### src/rtl/slave_i2c.sv
// rtl/slave_i2c.sv - I2C target: address match, byte receive/transmit, ACK handling
// Build option SLAVE_CLK_STRETCH_EN: hold SCL low at each read byte load until tx_valid_i.
module slave_i2c #(
  parameter logic [6:0] SLAVE_ADDR  = 7'h50,
  parameter int         SYNC_STAGES = 2
) (
  input  logic       clk,
  input  logic       rst,
  input  logic       scl_in,
  input  logic       sda_in,
  output logic       sda_oe,
  output logic       scl_oe,
  output logic [7:0] rx_data_o,
  output logic       rx_valid_o,
  input  logic [7:0] tx_data_i,
  input  logic       tx_valid_i,
  output logic       tx_req_o,
  output logic       busy_o,
  output logic       start_o,
  output logic       stop_o
);

  localparam int NS = (SYNC_STAGES < 2) ? 2 : SYNC_STAGES;

  typedef enum logic [2:0] {
    IDLE, ADDR, ADDR_ACK, RX_DATA, RX_ACK, TX_DATA, TX_ACK, IGNORE
  } state_t;

  state_t        state, state_nxt;
  logic [NS-1:0] scl_sync, sda_sync;
  logic          scl_prev, sda_prev, scl_s, sda_s;
  logic          scl_rise, scl_fall, start_det, stop_det;
  logic [3:0]    bit_cnt;
  logic [6:0]    shreg;
  logic [7:0]    tx_byte;
  logic          rw, last_bit, addr_match;
  logic          byte_load, sda_drive, tx_capture;

  always_ff @(posedge clk) begin
    if (rst) begin
      scl_sync <= '1;
      sda_sync <= '1;
      scl_prev <= 1'b1;
      sda_prev <= 1'b1;
    end else begin
      scl_sync <= {scl_sync[NS-2:0], scl_in};
      sda_sync <= {sda_sync[NS-2:0], sda_in};
      scl_prev <= scl_sync[NS-1];
      sda_prev <= sda_sync[NS-1];
    end
  end

  assign scl_s      = scl_sync[NS-1];
  assign sda_s      = sda_sync[NS-1];
  assign scl_rise   = scl_s & ~scl_prev;
  assign scl_fall   = ~scl_s & scl_prev;
  assign start_det  = scl_s & scl_prev & sda_prev & ~sda_s;
  assign stop_det   = scl_s & scl_prev & ~sda_prev & sda_s;
  assign last_bit   = (bit_cnt == 4'd0);
  // shreg holds the first seven address bits when the R/W bit arrives
  assign addr_match = (shreg == SLAVE_ADDR);

  always_ff @(posedge clk) begin
    if (rst) state <= IDLE;
    else     state <= state_nxt;
  end

  always_comb begin
    state_nxt = state;
    if (start_det) begin
      state_nxt = ADDR;
    end else if (stop_det) begin
      state_nxt = IDLE;
    end else if (scl_rise) begin
      case (state)
        ADDR:     if (last_bit) state_nxt = addr_match ? ADDR_ACK : IGNORE;
        ADDR_ACK: state_nxt = rw ? TX_DATA : RX_DATA;
        RX_DATA:  if (last_bit) state_nxt = RX_ACK;
        RX_ACK:   state_nxt = RX_DATA;
        TX_DATA:  if (last_bit) state_nxt = TX_ACK;
        TX_ACK:   state_nxt = sda_s ? IGNORE : TX_DATA;
        default:  state_nxt = state;
      endcase
    end
  end

`ifdef SLAVE_CLK_STRETCH_EN
  logic load_pend, stretch_q;

  // A read byte is only fetched once SCL is low; SCL is held until the data is offered.
  always_ff @(posedge clk) begin
    if (rst || start_det || stop_det) begin
      load_pend <= 1'b0;
      stretch_q <= 1'b0;
    end else begin
      if (byte_load)            load_pend <= 1'b1;
      if (scl_fall && load_pend) stretch_q <= 1'b1;
      if (stretch_q && tx_valid_i) begin
        stretch_q <= 1'b0;
        load_pend <= 1'b0;
      end
    end
  end

  assign tx_capture = stretch_q & tx_valid_i;
  assign scl_oe     = stretch_q;
  assign tx_req_o   = stretch_q;
`else
  logic load_pend, unused_tx_valid;

  assign load_pend       = 1'b0;
  assign tx_capture      = byte_load;
  assign scl_oe          = 1'b0;
  assign tx_req_o        = byte_load & ~rst;
  assign unused_tx_valid = tx_valid_i;
`endif

  always_comb begin
    byte_load = 1'b0;
    sda_drive = 1'b0;
    if (scl_rise && !start_det && !stop_det)
      byte_load = (state == ADDR_ACK && rw) || (state == TX_ACK && !sda_s);
    case (state)
      ADDR_ACK, RX_ACK: sda_drive = 1'b1;
      TX_DATA:          sda_drive = ~tx_byte[bit_cnt[2:0]] & ~load_pend;
      default:          sda_drive = 1'b0;
    endcase
  end

  always_ff @(posedge clk) begin
    if (rst) begin
      bit_cnt    <= 4'd7;
      shreg      <= '0;
      rw         <= 1'b0;
      tx_byte    <= '0;
      rx_data_o  <= '0;
      rx_valid_o <= 1'b0;
      busy_o     <= 1'b0;
      start_o    <= 1'b0;
      stop_o     <= 1'b0;
      sda_oe     <= 1'b0;
    end else begin
      rx_valid_o <= 1'b0;
      start_o    <= start_det;
      stop_o     <= stop_det;
      if (start_det || stop_det) begin
        bit_cnt <= 4'd7;
        busy_o  <= 1'b0;
        sda_oe  <= 1'b0;
      end else begin
        if (scl_rise) begin
          if ((state == ADDR || state == RX_DATA || state == TX_DATA) && !last_bit)
            bit_cnt <= bit_cnt - 4'd1;
          if (state == ADDR_ACK || state == RX_ACK || state == TX_ACK)
            bit_cnt <= 4'd7;
          if (state == ADDR || state == RX_DATA)
            shreg <= {shreg[5:0], sda_s};
          if (state == ADDR && last_bit) begin
            rw     <= sda_s;
            busy_o <= addr_match;
          end
          if (state == RX_DATA && last_bit) begin
            rx_data_o  <= {shreg, sda_s};
            rx_valid_o <= 1'b1;
          end
          if (state == TX_ACK && sda_s)
            busy_o <= 1'b0;
        end
        // SDA only moves while SCL is low, one cycle after its falling edge
        if (scl_fall)
          sda_oe <= sda_drive;
        if (tx_capture)
          tx_byte <= tx_data_i;
        if (tx_capture && load_pend)
          sda_oe <= ~tx_data_i[7];
      end
    end
  end

endmodule

### config.mk
export PLATFORM = asap7
export DESIGN_NAME = slave_i2c
export DESIGN_NICKNAME = d
export VERILOG_FILES = /design/src/rtl/slave_i2c.sv
export SDC_FILE = /design/constraint.sdc
export NUM_CORES = 1
export LEC_CHECK = 0
export ABC_AREA = 1
export BUFFER_PORTS_ARGS = -buffer_cell BUFx2_ASAP7_75t_R
export CAP_MARGIN = 20
export CELL_PAD_IN_SITES_DETAIL_PLACEMENT = 0
export CELL_PAD_IN_SITES_GLOBAL_PLACEMENT = 2
export CORE_MARGIN = 2.5
export CORE_UTILIZATION = 41
export CORNER = BC
export CTS_BUF_LIST = BUFx16f_ASAP7_75t_R
export DETAILED_ROUTE_END_ITERATION = 10
export PLACE_DENSITY = 0.86
export SLEW_MARGIN = 20
export SYNTH_ARGS = -nofsm -noshare
export SYNTH_HDL_FRONTEND = slang
export SYNTH_SLANG_ARGS = --single-unit
### constraint.sdc
# times in ps, capacitances in fF
create_clock -name clk -period 427 [get_ports clk]
set_input_delay 64.05 -clock clk [delete_from_list [all_inputs] [get_ports clk]]
set_output_delay 64.05 -clock clk [all_outputs]
set_load 1 [all_outputs]
==> out/qor.csv, run 1 <==
stage,metric,value,unit
power,net switching power,0.0763,mW
detailed_routing,Remaining DRCs,0,
finish,diode count,0,
clocking,CTS tree,done,
synthesis,"flops & latches, synth",42,
critical_path,reg2reg start,state[2],
critical_path,"Req. time, crit path",363,ps
sta,Final Max Tran Viols,0,
finish,most frequent cells in the layout,"DFFHQNx1 (42), INVx1 (30), AOI21x1 (28)",
synthesis,syn_nets,249,
detailed_routing,Post-DRT Antenna Nets,0,
detailed_routing,DR vias/cell,5.70,
die,row cnt,31,
power,sequential share of power,0.420,
global_routing,first-pass GRT wire length,866,um
power,worst vdd ir,0.00308,V
synthesis,syn_area_per_cell,0.132,um^2
finish,share of layout cells above drive strength 1,0.283,
clocking,number of H-tree levels,2,
detailed_routing,routed len/inst,1.58,um
critical_path,Worst Path Max Fanout,6,
synthesis,Netlist Area Pre-Place,31.1,um^2
global_routing,vias in the first global route,1777,
die,Chip Height,13.7,um
sta,Max Clock Skew,2.65,ps
critical_path,Critical Path Start,state[1],
detailed_routing,DRT iter0 DRCs,62,
global_routing,pin count of the biggest net entering global routing,23,
place,dpl hpwl,406,um
power,Combinational Power Share,0.053,
min_path,Worst Hold Class,flop to flop,
die,Die Width,13.7,um
clocking,clock latency on the worst-skew pair,32,ps
global_routing,gr usage total,0.0347,
critical_path,crit path DAT,186,ps
min_path,worst hold start,sda_sync[0],
clocking,total CTS buffers,5,
detailed_routing,via count,1823,
finish,layout net count,270,
power,total design power,0.364,mW
synthesis,Syn Inst Count,236,
sta,Slew HR,0.728,
critical_path,Crit. End Element,primary output,
sta,total negative slack,0,ps
sta,Final Hold Viols,0,
critical_path,crit start category,flop,
place,DP Cell Count,312,
die,CORE AREA,72.3,um^2
power,Power Dens Cells,10300,mW/mm^2
place,area post-placement,33.4,um^2
synthesis,yosys warns,1,
place,IO Port Bufs,25,
sta,RSZ-0062 raised after global routing,false,
detailed_routing,Routed WL,506,um
synthesis,distinct cell type count of the synthesized netlist,31,
die,Initial Util,0.430,
clocking,CTS hold repair buffers,0,
finish,final instance area,35.4,um^2
finish,"commonest non-fill, non-tap cell in the layout",DFFHQNx1,
clocking,Setup Buffers After CTS,0,
power,clock network power share,0.526,
sta,"Setup violations, final",0,
power,Leak Pwr,21.5,nW
clocking,Clock Path Buffers,2,
finish,Non-Filler Instances,320,
clocking,post_cts resized,0,
clocking,CTS sink count,42,
place,GP Congestion,0.545,
die,die area,188,um^2
power,switching share of total power,0.209,
synthesis,sequential area share after synthesis,0.394,
sta,Slew @ Worst Pin,87.2,ps
run,Max Cap Viol,0,
sta,crit share post-route,0.585,
outcome,run status,completed,
sta,Max Freq,4000,MHz
clocking,clock transition at the registers of the reported paths,8,ps
finish,Layout area overhead,13.9,%
die,Ports,28,
critical_path,kind of critical path,flop to primary output,
clocking,root buffer cell,BUFx16f,
global_routing,GR Overflow Total,0,
detailed_routing,drt pass-1 iters,2,
sta,crit path time final,250,ps
power,Internal Pwr Total,0.288,mW
==> power by group through the flow <==
stage / registers (mW) / logic (mW) / clock network, mW
2_1_floorplan: 0.156 / 0.0173 / 0
3_5_place_dp: 0.157 / 0.0196 / 0
4_1_cts: 0.153 / 0.0196 / 0.194
3_3_place_gp: 0.157 / 0.0195 / 0
6_report: 0.153 / 0.0194 / 0.192
5_1_grt: 0.153 / 0.0206 / 0.199
==> cell usage after synthesis, drive strengths merged <==
cell	instances	area, um^2
INV	37	1.84
OR4	3	0.306
AOI21	28	3.27
BUF	12	1.43
TIELO	1	0.0437
NAND3	2	0.321
DFFHQN	42	12.2
AO21	10	0.875
NOR2	20	1.81
AND2	7	0.671
NOR3	2	0.321
OA21	12	1.22
AOI211	4	0.700
XNOR2	1	0.160
AND3	5	0.452
OAI22	1	0.146
OAI21	24	2.80
OR2	5	0.437
NAND2	19	1.95
AND4	1	0.102
==> cells by family (layout without fill, tap and decap cells) <==
| group | count (synthesis) | in the layout | synth area share |
|---|---|---|---|
| other | 1 | 1 | 0.00141 |
| buffers and inverters | 49 | 71 | 0.105 |
| AOI/OAI and AO/OA | 79 | 79 | 0.290 |
| and+or+nand+nor | 64 | 64 | 0.205 |
| DFF | 42 | 42 | 0.394 |
| xor gates and xnor gates | 1 | 1 | 0.00516 |
==> stage by stage <==
stage                     worst slack, ps  hold slack, ps   util
final                                 177            31.3  0.490
after global routing                  168            31.7  0.490
after CTS                             175            30.9  0.490
after detailed placement              211            30.6  0.462
after global placement                210            30.6  0.462
after floorplan                       232            30.4      -
==> layer usage <==
metal | global-route usage | vias up | routed length [um]
M2 | 0.0750 | 951 | 205
M1 | - | 799 | -
M6 | 0 | 0 | 0
M5 | 0.0118 | 0 | 17
M3 | 0.0641 | 48 | 243
M7 | 0 | - | 0
M4 | 0.0186 | 25 | 40
==> sequential cells by signal (all words and copies together), names as in the netlist, 2 cells and up <==
signal	flops
shreg	7
state	3
rx_data_o	8
tx_byte	8
bit_cnt	4
scl_sync	2
sda_sync	2
==> worst paths after layout <==
check | depth (start not counted) | slack, ps | end
worst max-delay path | 6 | 177 | tx_req_o
worst min-delay path | 1 | 31 | sda_sync[1]
worst max register to register | 6 | 231 | rx_data_o[0]
worst min register to register | 1 | 31 | sda_sync[1]
==> final cells by class <==
type	instances	area, um^2
Fill cell	394	36.9
Inverter	37	1.84
Sequential cell	42	12.2
Timing Repair Buffer	26	1.91
Clock inverter	2	0.117
Clock buffer	6	1.92
Tie cell	1	0.0437
Tap cell	62	1.81
Multi-Input combinational cell	144	15.5
==> worst max-delay path, cell delays in order (launching register included) <==
cell and delay [ps]:
DFFHQNx1 55, INVx4 16, AND3x2 27, NAND2x2 8
NAND2x2 12, AND3x1 20, BUFx2 14
No activity file was read; power rests on OpenSTA's default activity.
==> run 2, diff against run 1 <==
--- a/config.mk
+++ b/config.mk
@@ -11,11 +11,11 @@
 export CELL_PAD_IN_SITES_DETAIL_PLACEMENT = 0
 export CELL_PAD_IN_SITES_GLOBAL_PLACEMENT = 2
 export CORE_MARGIN = 2.5
-export CORE_UTILIZATION = 41
+export CORE_UTILIZATION = 38
 export CORNER = BC
 export CTS_BUF_LIST = BUFx16f_ASAP7_75t_R
 export DETAILED_ROUTE_END_ITERATION = 10
-export PLACE_DENSITY = 0.86
+export PLACE_DENSITY = 0.81
 export SLEW_MARGIN = 20
 export SYNTH_ARGS = -nofsm -noshare
 export SYNTH_HDL_FRONTEND = slang
==> constraint.sdc (replaced) <==
# times in ps, capacitances in fF
create_clock -name clk -period 230 [get_ports clk]
set_input_delay 34.5 -clock clk [delete_from_list [all_inputs] [get_ports clk]]
set_output_delay 34.5 -clock clk [all_outputs]
set_load 1 [all_outputs]
==> run 2 against run 1 <==
  * Power grew 86%
  * Register-to-register slack lost 190 ps
  * Sequential share of layout area fell by 0.31 points
  * Combinational power grew 87%
  * Cell count is 1.6% higher
  * Critical endpoint unchanged
  * Largest cell class unchanged
==> out/qor.csv, run 2 (same netlist as run 1, synthesis figures left out) <==
stage,metric,value,unit,change
detailed_routing,Post-DRT Antenna Nets,0,,unchanged
place,IO Port Bufs,25,,unchanged
die,Chip Height,14.0,um,+2.5%
sta,Max Freq,4520,MHz,
critical_path,RR Endpoint,rx_data_o[2],,
finish,"commonest non-fill, non-tap cell in the layout",DFFHQNx1,,
place,dpl hpwl,422,um,+3.9%
detailed_routing,Routed WL,521,um,+3.0%
critical_path,max incr delay on CP,55,ps,about the same
critical_path,Crit-path slowest cell,DFFHQNx1,,
sta,total negative slack,0,ps,unchanged
finish,share of layout cells above drive strength 1,0.291,,+0.00824
power,worst vdd ir,0.00701,V,+130%
clocking,CTS tree,done,,
sta,Slew @ Worst Pin,69.6,ps,-17.6 ps
detailed_routing,routed len/inst,1.60,um,+1.4%
finish,diode count,0,,unchanged
min_path,worst hold start,tx_data_i[6],,
run,Max Cap Viol,0,,unchanged
sta,Slew HR,0.783,,+0.0551
min_path,Worst Hold Class,primary input to flop,,
global_routing,GR Overflow Total,0,,unchanged
sta,Max Clock Skew,2.46,ps,-0.188 ps
die,Die Width,14.0,um,+2.5%
critical_path,Worst R2R Setup Slack,42,ps,-189 ps
die,die area,197,um^2,+5.0%
clocking,clock transition at the registers of the reported paths,9,ps,about the same
die,CORE AREA,77.4,um^2,+7.1%
detailed_routing,DR vias/cell,5.62,,-1.4%
clocking,CTS hold repair buffers,0,,unchanged
critical_path,"Req. time, crit path",196,ps,-167 ps
detailed_routing,via count,1825,,+0.11%
detailed_routing,routed wl M4,35,um,-13%
sta,crit share post-route,0.962,,
detailed_routing,Remaining DRCs,0,,unchanged
critical_path,reg2reg start,state[2],,
sta,Final Max Tran Viols,0,,unchanged
die,row cnt,32,,+3.2%
clocking,Clock Path Buffers,2,,unchanged
detailed_routing,M3 wire length,244,um,+0.41%
sta,"Setup violations, final",0,,unchanged
critical_path,crit path cell chain,"INVx4, AND3x2, NAND2x2, NAND2x2, AND3x1, BUFx2",,
critical_path,Crit. End Element,primary output,,
detailed_routing,drt pass-1 iters,2,,unchanged
finish,layout net count,273,,+1.1%
critical_path,Worst Path Max Fanout,6,,unchanged
critical_path,CP top delay family,simple AND/OR/NAND/NOR gates,,
power,total design power,0.679,mW,+86%
critical_path,Critical Path Start,state[1],,
global_routing,gr usage total,0.0339,,-0.000837
die,Initial Util,0.402,,-0.0285
detailed_routing,Top Layer Used,M5,,
detailed_routing,WL M2,222,um,+8.3%
outcome,run status,completed,,
finish,Regs by FF count,"rx_data_o (8), tx_byte (8), shreg (7)",,
finish,most frequent cells in the layout,"DFFHQNx1 (42), INVx1 (30), AOI21x1 (28)",,
critical_path,kind of critical path,flop to primary output,,
critical_path,Setup crit end,tx_req_o,,
global_routing,vias in the first global route,1778,,+0.056%
die,Ports,28,,unchanged
critical_path,R2R cell count,7,,+1
clocking,Setup Buffers After CTS,0,,unchanged
sta,final hold slack,15.7,ps,-15.7 ps
sta,Final Hold Viols,0,,unchanged
global_routing,pin count of the biggest net entering global routing,17,,-26%
clocking,clock latency on the worst-skew pair,33,ps,about the same
critical_path,WP depth,6,,unchanged
critical_path,crit start category,flop,,
global_routing,first-pass GRT wire length,856,um,-1.2%
place,GP Congestion,0.535,,-1.8%
critical_path,crit path DAT,187,ps,about the same
clocking,number of H-tree levels,2,,unchanged
sta,crit path time final,221,ps,
clocking,root buffer cell,BUFx16f,,
clocking,total CTS buffers,5,,unchanged
clocking,post_cts resized,0,,unchanged
detailed_routing,DRT iter0 DRCs,27,,-56%
critical_path,WP buf/inv,2,,unchanged
power,Leak Pwr,21.8,nW,+1.5%
critical_path,cell mode on critical path,NAND2x2,,
finish,Final Util,0.462,,-0.0283
power,Power Dens Cells,19000,mW/mm^2,+85%
clocking,CTS sink count,42,,unchanged
finish,Layout area overhead,15.0,%,
sta,RSZ-0062 raised after global routing,false,,
run 2: cell count changes in the layout (fill, tap and decap cells not counted):
| cell | previous run | this run |
|---|---|---|
| BUFx3 | 1 | 4 |
run 2: area by class of cell:
type / count / area [um^2]
tie: 1 / 0.0437
sequential: 42 / 12.2
clock buffer: 6 / 1.92
clock inverter: 2 / 0.117
multi-input combinational: 144 / 15.5
tap: 64 / 1.87
inverter: 37 / 1.84
timing repair buffer: 29 / 2.17
fill: 395 / 41.7
run 2: how the worst min path moves through the flow:
stage | endpoint | slack (ps) | cells past startpoint
finish | tx_byte[6] | 16 | 3
floorplan | scl_sync[1] | 30 | 1
global route | tx_byte[0] | 14 | 3
global placement | scl_sync[1] | 31 | 1
CTS | tx_byte[3] | 15 | 3
detailed placement | scl_sync[1] | 31 | 1
run 2: tightest hold or removal path, cell delays in order:
cell and delay, ps:
BUFx2 11, OAI21x1 8, AOI21x1 5
run 2: layer usage:
metal | vias to the layer above | GRT usage
M2 | 953 | 0.0731
M7 | - | 0
M6 | 0 | 0
M5 | 0 | 0.0129
M1 | 805 | -
M3 | 44 | 0.0618
M4 | 23 | 0.0183
run 2: power breakdown:
part | internal (mW) | switching, mW
sequential | 0.280 | 0.00376
clock | 0.240 | 0.119
combinational | 0.0145 | 0.0217
run 2: metrics by stage:
stage / worst slack [ps] / instances / area [um^2]
floorplan: 55.1 / 236 / 31.1
global placement: 42.2 / 317 / 33.7
detailed placement: 41.2 / 317 / 33.7
CTS: 6.92 / 325 / 35.8
global route: 1.95 / 325 / 35.8
finish: 8.82 / 325 / 35.8
